**config.mk**
```make
export PLATFORM = asap7
export DESIGN_NAME = mem_access_seq
export DESIGN_NICKNAME = d
export VERILOG_FILES = /design/src/rtl/mem_pkg.sv /design/src/rtl/reg32.sv /design/src/rtl/mem_access_seq.sv
export SDC_FILE = /design/constraint.sdc
export NUM_CORES = 1
export LEC_CHECK = 0
export BUFFER_PORTS_ARGS = -buffer_cell BUFx4_ASAP7_75t_R
export CORE_ASPECT_RATIO = 1.1
export CORE_MARGIN = 1
export CORE_UTILIZATION = 50
export CORNER = TC
export CTS_CLUSTER_SIZE = 25
export DETAILED_ROUTE_END_ITERATION = 7
export PLACE_DENSITY = 0.85
export SETUP_SLACK_MARGIN = 50.0
export SLEW_MARGIN = 5
export SYNTH_ARGS = -nofsm -noshare
export SYNTH_HDL_FRONTEND = slang
export SYNTH_SLANG_ARGS = --single-unit
export TNS_END_PERCENT = 30
```
**constraint.sdc**
```tcl
# times in ps, capacitances in fF
create_clock -name clk -period 570 [get_ports clk]
set_input_delay 114 -clock clk [delete_from_list [all_inputs] [get_ports clk]]
set_output_delay 114 -clock clk [all_outputs]
set_load 3 [all_outputs]
```
**src/rtl/mem_pkg.sv**
```systemverilog
// Shared definitions for the memory access sequencer: state encoding and parameter defaults.
package mem_pkg;

  localparam int unsigned ADDR_BITS_DEF  = 9;
  localparam int unsigned RD_LATENCY_DEF = 1;
  localparam int unsigned DATA_W         = 32;
  localparam int unsigned CNT_W          = 4;

  typedef enum logic [1:0] {
    IDLE  = 2'd0,
    WRITE = 2'd1,
    READ  = 2'd2,
    DONE  = 2'd3
  } state_t;

endpackage

```
**src/rtl/reg32.sv**
```systemverilog
// 32-bit register with synchronous clear (priority) and load enable.
module reg32 (
  input  logic        clk,
  input  logic        clear,
  input  logic        load,
  input  logic [31:0] d,
  output logic [31:0] q
);

  always_ff @(posedge clk) begin
    if (clear) begin
      q <= '0;
    end else if (load) begin
      q <= d;
    end
  end

endmodule

```
**src/rtl/mem_access_seq.sv**
```systemverilog
// Sequences one RAM write or read from MAR/MDR; read data is captured back into MDR.
module mem_access_seq
  import mem_pkg::*;
#(
  parameter int unsigned ADDR_BITS  = ADDR_BITS_DEF,
  parameter int unsigned RD_LATENCY = RD_LATENCY_DEF
) (
  input  logic        clk,
  input  logic        reset,
  input  logic [31:0] BusMuxOut,
  input  logic        MARin,
  input  logic        MDRin,
  input  logic        mem_req,
  input  logic        mem_wr,
  input  logic [31:0] Mdatain,
  output logic [31:0] Address_Signal,
  output logic [31:0] Data_Signal,
  output logic        Read,
  output logic        Write,
  output logic [31:0] BusMuxIn_MDR,
  output logic        busy,
  output logic        done
);

  state_t             state, state_next;
  logic [CNT_W-1:0]   cnt, cnt_next;
  logic               read_d, write_d, done_d, busy_d;
  logic [DATA_W-1:0]  mar, mdr, mdr_d;
  logic               mar_load, mdr_load, rd_last;
  logic               unused_mar_bits;

  assign rd_last  = (state == READ) && (cnt == CNT_W'(RD_LATENCY - 1));
  assign mar_load = (state == IDLE) && MARin;
  assign mdr_load = ((state == IDLE) && MDRin) || rd_last;
  assign mdr_d    = rd_last ? Mdatain : BusMuxOut;

  reg32 u_mar (.clk(clk), .clear(reset), .load(mar_load), .d(BusMuxOut), .q(mar));
  reg32 u_mdr (.clk(clk), .clear(reset), .load(mdr_load), .d(mdr_d),     .q(mdr));

  // State, read counter and strobes share one register stage.
  always_ff @(posedge clk) begin
    if (reset) begin
      state <= IDLE;
      cnt   <= '0;
      Read  <= 1'b0;
      Write <= 1'b0;
      done  <= 1'b0;
      busy  <= 1'b0;
    end else begin
      state <= state_next;
      cnt   <= cnt_next;
      Read  <= read_d;
      Write <= write_d;
      done  <= done_d;
      busy  <= busy_d;
    end
  end

  always_comb begin
    state_next = state;
    cnt_next   = '0;
    unique case (state)
      IDLE:  if (mem_req) state_next = mem_wr ? WRITE : READ;
      WRITE: state_next = DONE;
      READ: begin
        if (rd_last) state_next = DONE;
        else         cnt_next   = cnt + CNT_W'(1);
      end
      DONE:  state_next = IDLE;
      default: state_next = IDLE;
    endcase
  end

  // Strobes are decoded from the upcoming state so they register in step with it.
  always_comb begin
    read_d  = (state_next == READ);
    write_d = (state_next == WRITE);
    done_d  = (state_next == DONE);
    busy_d  = (state_next != IDLE);
  end

  assign Address_Signal  = DATA_W'(mar[ADDR_BITS-1:0]);
  assign Data_Signal     = mdr;
  assign BusMuxIn_MDR    = mdr;
  assign unused_mar_bits = ^mar;

endmodule

```
# Word level (Yosys, flattened, before mapping)
# Cells that the tools add are included.
# classes
add_sub_neg	1
mul	0
n_div	0
order_cmp	0
eq_ne	6
n_shift	0
muxes	5
bitwise_logic	1
reduce_logical	8
# op_table
operator	n
$mux W32	1
$eq A2 B2 Y1 const B	4
$pmux W2 S4	1
$mux W2	3
$add A4 B1 Y4 const B	1
$eq A2 B1 Y1 const B	2
$logic_not A4 Y1	1
$logic_and A1 B1 Y1	3
$reduce_or A3 Y1	1
$logic_not A2 Y1	1
$reduce_bool A2 Y1	1
$logic_or A1 B1 Y1	1
$not A1 Y1	1
# totals
reg_bits	51
latch_bits	0
ramBits	0
rom_bits	0
output_inout_bits	100
word_cells	29
mem_count	0

# Logic depth before layout (Yosys ltp)
# Gate-level depths: netlist (run 1).
# logic_depth
word_depth	5
ltp_mapped	6

# Modules after synthesis
# A second synthesis (run 1) with hierarchy kept.
# unflattened
hier_cells	515
area_unflattened_um2	60.813
# by_module_without_submodules
mod	instances	cells_each	area_per_inst_um2	seq_area_each_um2
reg32	2	171	22.016	9.331
mem_access_seq	1	173	16.782	2.916

# Worst setup path before layout (run 1)
# OpenSTA, ideal clock, no wires.
# synth_path
kind	in2reg
start	input port MDRin
end	register u_mdr.q[9]
setup_time_ps	20.1
arrival_ps	218.1
required_ps	549.9
path_slack_ps	331.8
path_stages	4
cell_sequence	NAND3x1 BUFx2 AO21x1 OA211x2
# synth_between
elab_chain_len	2
# synth_lines
element	line	text
start, declared	mem_access_seq.sv:12	input logic MDRin,
$logic_and A1 B1 Y1	mem_access_seq.sv:34	assign mdr_load = ((state == IDLE) && MDRin) || rd_last;
$logic_or A1 B1 Y1	mem_access_seq.sv:34	
end signal, assigned	reg32.sv:12	q <= '0;
end signal, assigned	reg32.sv:14	q <= d;
end, declared	reg32.sv:7	output logic [31:0] q
# Every way passes these cells.
# A chain may end at the register's enable or synchronous reset.

# Worst setup path in the final report (run 1)
# layout_path
start	register state[0]
end	register u_mdr.q[28]
# layout_between
elab_chain_len	3
# layout_lines
element	line	text
start, declared	mem_access_seq.sv:25	state_t state, state_next;
start signal, assigned	mem_access_seq.sv:50	state <= state_next;
$eq A2 B2 Y1 / $logic_not A2 Y1 (equally long branches)	mem_access_seq.sv:32, mem_access_seq.sv:34	
$logic_and A1 B1 Y1, on equally long branches	mem_access_seq.sv:32, mem_access_seq.sv:34	
$mux W32 / $logic_or A1 B1 Y1 (equally long branches)	mem_access_seq.sv:35, mem_access_seq.sv:34	
# Parallel ways exist; a longest one is shown, timed or not.

==> results.txt, run 1 <==
The endpoint type of the worst setup path is a flop. Dividing the detail-routed wire length by the instance count gives 2.000 microns. The run finished with clean final reports.

The worst relative slew slack came out at 0.3941. The clock passes through at most 2 buffers. In the routed design, unresolved DRC markers number 0. The clock-pin slew on the worst setup and hold paths was 46 ps; the depth of the critical timing path with buffers and inverters included was 4.

The tools report the portion of the post-synthesis area used by sequential elements as 0.3399. In this run the worst path has a maximum fanout of 22. Total negative slack for setup checks: 0 ps. The cell at the slowest stage of the critical path is DFFHQNx1.

The floorplan step defined a die boundary enclosing 129.0 sq um. In this run the power density over the cells is 6346 nW/um^2. Final setup violation count: 0. A synthesized cell averages 0.1202 sq um. In this run, post-CTS repair resized a total of 0 instances. The tool flagged a number of max-cap violations equal to 0. The run gives 54.60 sq um as the post-placement cell area.

Setup repair after global routing left no endpoint under its margin. Register bit count reported by yosys: 51. The share of post-route cells with drive strength above 1 works out to 0.4571. The total overflow left after global routing is 0. The final critical delay including setup and external delays works out to 357.4 ps.

Total iterations of the first detailed-routing run: 4. The utilization after layout is 0.6411. Summed over all nets, the switching power comes to 0.0001275 W. The combinational share of power is 0.475. Detailed routing inserted a total of 3597 vias. The adder and majority gate portion of the synthesized area is 0.

The finished cells cover 55.19 sq um. The count of cells in the finished layout, fillers not included, comes to 527. Summing internal, switching and leakage power gives 0.0003502 W. In this run the count of I/O pins placed on the die edge is 170. The data arrival time of the critical path was 403 ps. The switching part of the total power works out to 0.3640. The run gives 0.0002227 W as the design internal power.

The clock reaches the later pin of the worst-skew pair after 58 ps. Relative to the synthesized area, the layout overhead comes to 26.12%. The initial standard-cell utilization of the core is 0.5083, and the final weighted congestion in routability-driven placement is 0.5405. TritonCTS built the clock tree. The global-route wire length before repair is 1.630 mm, and the highest cell delay on the worst timing path is 123 ps.

The yosys synthesis warning count is 1. For this design the static power due to leakage is 51.25 nW. The worst-case IR drop observed on VDD is 1.780 mV. The floorplan step set the die width to 10.92 microns. On the critical path the largest part of the delay comes from flip-flops.

After detailed routing, the M4 layer carries 118 microns of wire. The number of setup buffers added after CTS was 0. In this run the standard cell core region covers 86.08 sq um. The required time of the critical path was 615 ps.

The cell sitting at the root of the clock tree is a BUFx2. The count of endpoints failing hold in the final timing report is 0. The total clock buffers created by CTS was 5; the fraction of the mapped netlist area in compound gates was 0.2086. In this run the number of H-tree levels came out at 2. The first routing iteration left 84 violations.

The critical path goes through NAND3x1 > BUFx3 > AO21x1 > OA211x2. The M2 layer wirelength in the final routing was 344 microns. After synthesis, the netlist uses 32 different library cells. The maximum clock frequency is 2798 MHz. Entering global routing, the biggest net connects 62 pins. The XOR/XNOR share of the synthesized area is 0.007331, and the combined area of all synthesized cells is 43.76 sq um. The post-route clock period utilization is 0.6271. The start-to-end type of the worst setup path was reg2reg. Across the routed clock network, the largest skew measured is 5.992 ps.

Number of buffers and inverters on the critical path: 1. The cell total after placement was 519. The logs give 0.132 for the clock network power share and 364 for the post-synthesis cell count. After detailed routing, the total wire length is 1.054 mm.

The worst register-to-register path has a depth of 4. The tools report the number of buffers added to fix hold violations after cts as 0. Wire segments on M3 add up to 479 microns in the final route. The row count was 36.

Number of routed nets with antenna violations: 0. By area, the combinational part of the netlist is dominated by simple AND/OR/NAND/NOR gates. The worst hold path belongs to the class reg2reg. The detailed placer's ending HPWL is 805.8 microns, and the number of instances on the worst hold path is 3. The quantity of I/O buffers inserted on ports works out to 146. The simple-gate share of the synthesized area is 0.2226, and the height of the chip is 11.81 microns. STA classifies the critical path startpoint as a flop. The register share of total power is 0.393. The count of final max-slew check failures was 0; the CTS sink count was 51. Actual transition at the worst max-transition pin: 193.9 ps.

The logs give 0 for the total inserted antenna cells and 3533 for the number of global-route vias before repair. For the final layout net count, the log shows 524. The run gives 0.09742 as the total global-route track usage. Using the TritonRoute via totals, the vias-per-cell ratio works out to 6.825.
==> synth_stat cells <==
library cell | instances | share of area
AOI21x1 | 10 | 0.027
OAI22x1 | 10 | 0.033
OA31x2 | 1 | 0.0050
BUFx3 | 9 | 0.018
OR3x1 | 1 | 0.0020
AO31x2 | 1 | 0.0053
BUFx12f | 2 | 0.012
AND2x2 | 5 | 0.010
OAI21x1 | 1 | 0.0027
OA21x2 | 2 | 0.0047
AND4x2 | 1 | 0.0027
AO21x2 | 1 | 0.0023
OR5x1 | 22 | 0.059
AND3x1 | 3 | 0.0060
INVx1 | 48 | 0.048
BUFx4f | 2 | 0.0053
AND3x4 | 1 | 0.0047
BUFx6f | 5 | 0.017
AO21x1 | 23 | 0.046
NAND2x1 | 20 | 0.040
NAND2x2 | 2 | 0.0067
OA211x2 | 31 | 0.083
AND4x1 | 34 | 0.079
NAND3x2 | 1 | 0.0067
BUFx4 | 1 | 0.0023
DFFHQNx1 | 51 | 0.34
BUFx2 | 70 | 0.12
TIELOx1 | 1 | 0.0010
NAND3x1 | 1 | 0.0037
XOR2x2 | 2 | 0.0073
INVx3 | 1 | 0.0017
OR4x1 | 1 | 0.0023
==> power by group through the flow <==
stage                     combinational [W]  sequential, W  clock (W)
after floorplan                    0.000129       0.000140          0
after global placement             0.000165       0.000143          0
after detailed placement           0.000167       0.000143          0
after CTS                          0.000167       0.000138  0.0000462
after global routing               0.000173       0.000138  0.0000490
final                              0.000166       0.000138  0.0000461
==> cells by family (layout without fill, tap and decap cells) <==
kind of cell              Yosys count  in the layout
AOI/OAI and AO/OA                  80             80
xor gates and xnor gates            2              2
buffers and inverters             138            207
DFF                                51             51
other                               1             23
and+or+nand+nor                    92             92
==> area by class of cell <==
class	count	area [sq um]
inverter	49	2.172
timing repair buffer	150	15.25
tap	72	2.100
tie	23	1.006
sequential	51	14.89
fill	448	30.90
clock buffer	6	0.4374
multi-input combinational	174	19.19
clock inverter	2	0.1458
==> flip-flops by register name (all words and copies together) (netlist names) <==
signal   count
Read         1
state        2
done         1
cnt          4
Write        1
busy         1
u_mdr.q     32
u_mar.q      9
==> worst register-to-register path, delay by kind of cell, from the launching register on <==
kind / cells / stage delay (ps)
compound gates: 2 / 60
buf+inv: 1 / 58
simple gates: 1 / 106
flops: 1 / 123
==> per-stage QoR <==
step           worst slack (ps)  hold slack [ps]
2_1_floorplan             331.8            74.23
3_3_place_gp              203.5            69.60
3_5_place_dp              198.6            70.00
4_1_cts                   213.7            68.61
5_1_grt                   199.5            72.35
6_report                  212.6            68.05
==> path summary, 6_finish.rpt <==
check / from / end / slack, ps
hold / removal: u_mdr.q[7] / u_mdr.q[7] / 68
hold reg to reg: u_mdr.q[7] / u_mdr.q[7] / 68
setup reg to reg: state[0] / u_mdr.q[28] / 213
setup / recovery: state[0] / u_mdr.q[28] / 213
==> layout by cell type, fill, tap and decap left out <==
cell type  netlist  layout
AND4x1          34      34
OR3x1            1       1
AO21x1          23      23
DFFHQNx1        51      50
NAND2x2          2       2
OAI21x1          1       1
TIELOx1          1      23
AOI21x1         10      10
BUFx4            1     146
OA31x2           1       1
OAI22x1         10      10
INVx3            1       3
OA211x2         31      31
XOR2x2           2       2
OR4x1            1       1
OR5x1           22      22
AND2x2           5       5
AND4x2           1       1
BUFx3            9       4
NAND3x2          1       1
INVx1           48      48
NAND3x1          1       1
BUFx2           70       6
AND3x4           1       1
AO31x2           1       1
NAND2x1         20      20
AO21x2           1       1
AND3x1           3       3
DFFHQNx2         0       1
OA21x2           2       2
==> layer usage <==
| metal | global-route usage | up-vias | share of wire |
|---|---|---|---|
| M3 | 0.1882 | 314 | 0.45 |
| M5 | 0.05931 | 0 | 0.11 |
| M7 | 0 | - | 0 |
| M6 | 0 | 0 | 0 |
| M2 | 0.1977 | 1802 | 0.33 |
| M4 | 0.03594 | 105 | 0.11 |
| M1 | - | 1376 | - |
No activity file was read; power rests on OpenSTA's default activity.
==> run 2: changes to the inputs <==
ABC_AREA = 1   (was unset)
CORE_UTILIZATION = 45   (was 50)
PLACE_DENSITY = 0.79   (was 0.85)
clock period = 311 ps   (was 570 ps; I/O delays follow)
==> run 2 against run 1 <==
Against the previous run:
- largest power group unchanged
- core utilization decreased by 3.8 points
- highest routed layer unchanged
- design area rose by 18%
- global-route usage is 1.6 points lower
==> results.txt, run 2 <==
The yosys synthesis warning count came out at 1 (unchanged). For the final weighted congestion in routability-driven placement, the log shows 0.5261 (-2.7%). Count of endpoints failing hold in the final timing report: 0 (unchanged). In the layout the commonest cells are BUFx4 (151), NAND2x1 (135), INVx1 (84). Register name with the most flops: u_mdr.q. The switching part of the total power was 0.4086 (+0.04461). The leakage power total was 56.90 nW (+11%); the actual transition at the worst max-transition pin was 118.5 ps (-75.39 ps).

The post-synthesis cell count is 454 (+25%), and the placeable core region is 107.9 sq um (+25%). The startpoint of the worst-slack reg-to-reg timing path is state[1]. The final critical delay including setup and external delays was 251.1 ps (-106.3 ps); the combined area of all synthesized cells was 49.85 sq um (+14%). The final design instance area without fill is 65.03 sq um (+18%), and the CTS sink count is 51 (unchanged). Row count: 40 (+11%).

Sorting the synthesized cells by how often they occur yields NAND2x1 (135), INVx1 (84), BUFx2 (68). The total grt overflow is 0 (unchanged), and the number of design rule violations left after detail routing is 0 (unchanged). The clock latency at the later pin of the worst-skew pair was 62 ps (+5 ps). The required time of the critical path is 362 ps (-254 ps), and the total die area is 156.9 sq um (+22%). The post-synthesis async set-or-reset flop share came out at 0 (unchanged). The net switching power figure was 0.0003548 W (+180%); the worst-case reg-to-reg path depth was 5 (+1).

The tools report the worst hold slack after final layout as 24.40 ps (-43.64 ps). The global-route wire length before repair is 1.682 mm (+3.2%), and the pin count of the biggest net entering global routing is 33 (-47%). The most used flip-flop cell after synthesis is DFFHQNx1. The portion of the post-synthesis area used by sequential elements was 0.2983 (-0.04155). The ratio of total power to cell area is 13350 nW/um^2 (+110%). For the total global-route track usage, the log shows 0.08172 (-0.01570). The total negative slack for setup checks was 0 ps (unchanged); the maximum fanout count along the critical path was 12 (-45%). The flow ran to the end, and the final reports show no timing, DRC or antenna violations.

For the count of final max-slew check failures, the log shows 0 (unchanged). The final worst clock skew was 6.225 ps (+0.2324 ps); the layout-stage area growth over the synthesis result was 30.45%. The run gives 42 (-50%) as the violation count after the first detailed-routing iteration. For the combinational share of power, the log shows 0.529 (+0.054).

The flip-flop count of the largest register, all copies and words added was 32 (unchanged); the flop-to-flop setup slack was 60 ps (-153 ps). The run gives 5 (unchanged) as the total clock buffers created by CTS. The width of the die is 12.04 microns (+10%), and the count of H-tree levels built during CTS is 2 (unchanged).

The post-route clock period utilization was 0.8074 (+0.1803). The total vias in the final route was 3610 (+0.36%). The register bit count reported by yosys was 51 (unchanged). Setup repair after global routing left no endpoint under its margin. The final layout net count came out at 635 (+21%). The routed wire length per instance works out to 1.590 microns (-21%).

For the register share of total power, the log shows 0.313 (-0.080). The final setup violation count is 0 (unchanged), and the data arrival time of the critical path is 302 ps (-101 ps). The post-placement cell area is 63.29 sq um (+16%), and the number of buffers added to fix hold violations after cts is 0 (unchanged).

The number of instances resized during post-cts repair is 0 (unchanged). The share of post-route cells with drive strength above 1 came out at 0.3180 (-0.1391). The largest registers in the layout are u_mdr.q (32), u_mar.q (9), cnt (4).

Capture point of the worst reg-to-reg path: u_mar.q[0]. CTS placed an instance of BUFx4 at the clock tree root. The number of global-route vias before repair was 3704 (+4.8%); the area share of the largest cell type after synthesis was 0.2983 (-0.04155).

For hold timing, the worst endpoint is u_mar.q[2]. The worst setup path is launched from a flop. The peak ir drop on the vdd network is 5.718 mV (+220%), and the design internal power is 0.0005134 W (+130%). The total iterations of the first detailed-routing run came out at 3 (-1).

The worst relative slew slack came out at 0.6297 (+0.2356). The run gives 2 (unchanged) as the number of buffers on the longest clock path. TritonCTS built the clock tree. The detailed placer's ending HPWL was 834.2 microns (+3.5%); the vias per cell was 5.588 (-18%). The number of distinct standard cells referenced by the synthesized netlist is 23 (-28%). The run gives 0 (unchanged) as the number of routed nets with antenna violations. The endpoint type of the worst setup path is a flop. Maximum clock frequency: 3983 MHz (+42%). For the max-capacitance violation count, the log shows 0 (unchanged).

The overall routed net length was 1.027 mm (-2.6%). NAND2x1 is the most common cell in the netlist. Sorting the synthesized cells by area gives the leading types as DFFHQNx1 (30%), NAND2x1 (24%), NAND3x1 (10%). The clock-pin slew on the worst setup and hold paths is 35 ps (-11 ps).

Beginning of the worst hold path: BusMuxOut[2]. The library cell used most frequently in the layout, excluding fill and tap cells, is BUFx4. Of all cell types, the one taking the most synthesized area is DFFHQNx1. The min-delay analysis places its worst path in the category in2reg. The number of instances on the worst hold path came out at 3 (unchanged). The height of the chip was 13.04 microns (+10%).

The critical path in this run is classified as reg2reg. The number of I/O pins is 170 (unchanged), and the quantity of I/O buffers inserted on ports is 146 (unchanged). The per-instance average area after synthesis is 0.1098 sq um (-8.7%). The logs give 0.4620 (-0.04628) for the initial standard-cell utilization of the core and 622 (+39%) for the total of fill cells in the finished design.

The total inserted antenna cells was 0 (unchanged). For the clock network power share, the log shows 0.158 (+0.026).
[run 2: worst max-delay path by stage]
stage | startpoint | slack, ps | cells after the start | to
finish | state[1] | 60 | 5 | u_mar.q[0]
global route | state[1] | 52 | 5 | u_mar.q[0]
CTS | state[1] | 60 | 5 | u_mar.q[0]
detailed placement | state[1] | 60 | 5 | u_mar.q[3]
global placement | state[1] | 67 | 5 | u_mar.q[3]
floorplan | state[0] | 80 | 5 | cnt[2]
[run 2: repair_timing]
| item | CTS | global route |
|---|---|---|
| setup endpoints to repair | 0 | 5 |
| endpoints found under the hold margin | 0 | 0 |
| setup buffers | 0 | 1 |
[run 2: worst max-delay path, cell delays in order, from the launching register on]
cell and delay, ps:
DFFHQNx1 82, INVx1 24, OR3x1 65, BUFx3 40, OAI21x1 12, AOI21x1 15
[run 2: final cells by class]
| cell class | instances | area (sq um) | share of cell area |
|---|---|---|---|
| inverters | 85 | 3.732 | 0.05740 |
| clock buffers | 6 | 0.9477 | 0.01457 |
| tie cells | 23 | 1.006 | 0.01547 |
| multi-input cells | 239 | 25.19 | 0.3874 |
| clock inverters | 2 | 0.6415 | 0.009865 |
| repair buffers | 160 | 16.30 | 0.2507 |
| well taps | 80 | 2.333 | 0.03587 |
| flip-flops and latches | 51 | 14.87 | 0.2287 |
[run 2: kinds of logic (layout without fill, tap and decap cells)]
logic type | after synthesis | after routing | synth area share
AO/OA/AOI/OAI | 54 | 54 | 0.1252
XOR/XNOR | 1 | 1 | 0.003217
buffers and inverters | 163 | 253 | 0.1954
flip-flops | 51 | 51 | 0.2983
other | 1 | 23 | 0.0008774
AND/OR/NAND/NOR | 184 | 184 | 0.3770
[run 2: power groups by stage]
stage	Clock (W)	Sequential, W	Combinational [W]
CTS	0.000140	0.000272	0.000462
global route	0.000145	0.000273	0.000483
global placement	0	0.000281	0.000458
finish	0.000137	0.000271	0.000460
floorplan	0	0.000278	0.000345
detailed placement	0	0.000281	0.000461
[run 2: stage by stage]
step	total power, W	worst slack (ps)	std cells	util
after floorplan	0.0006236	79.78	476	-
after global placement	0.0007384	67.02	637	0.5866
after detailed placement	0.0007420	59.73	637	0.5866
after CTS	0.0008740	60.37	645	0.6014
after global routing	0.0009012	52.38	646	0.6027
final	0.0008682	59.91	646	0.6027
[run 2: per-layer routing]
layer,routed length (microns),vias to the layer above,global-route usage,part of all wire
M1,-,1490,-,-
M2,363,1789,0.1740,0.35
M3,471,245,0.1540,0.46
M4,133,86,0.04278,0.13
M5,59,0,0.03136,0.057
M6,0,0,0,0
M7,0,-,0,0
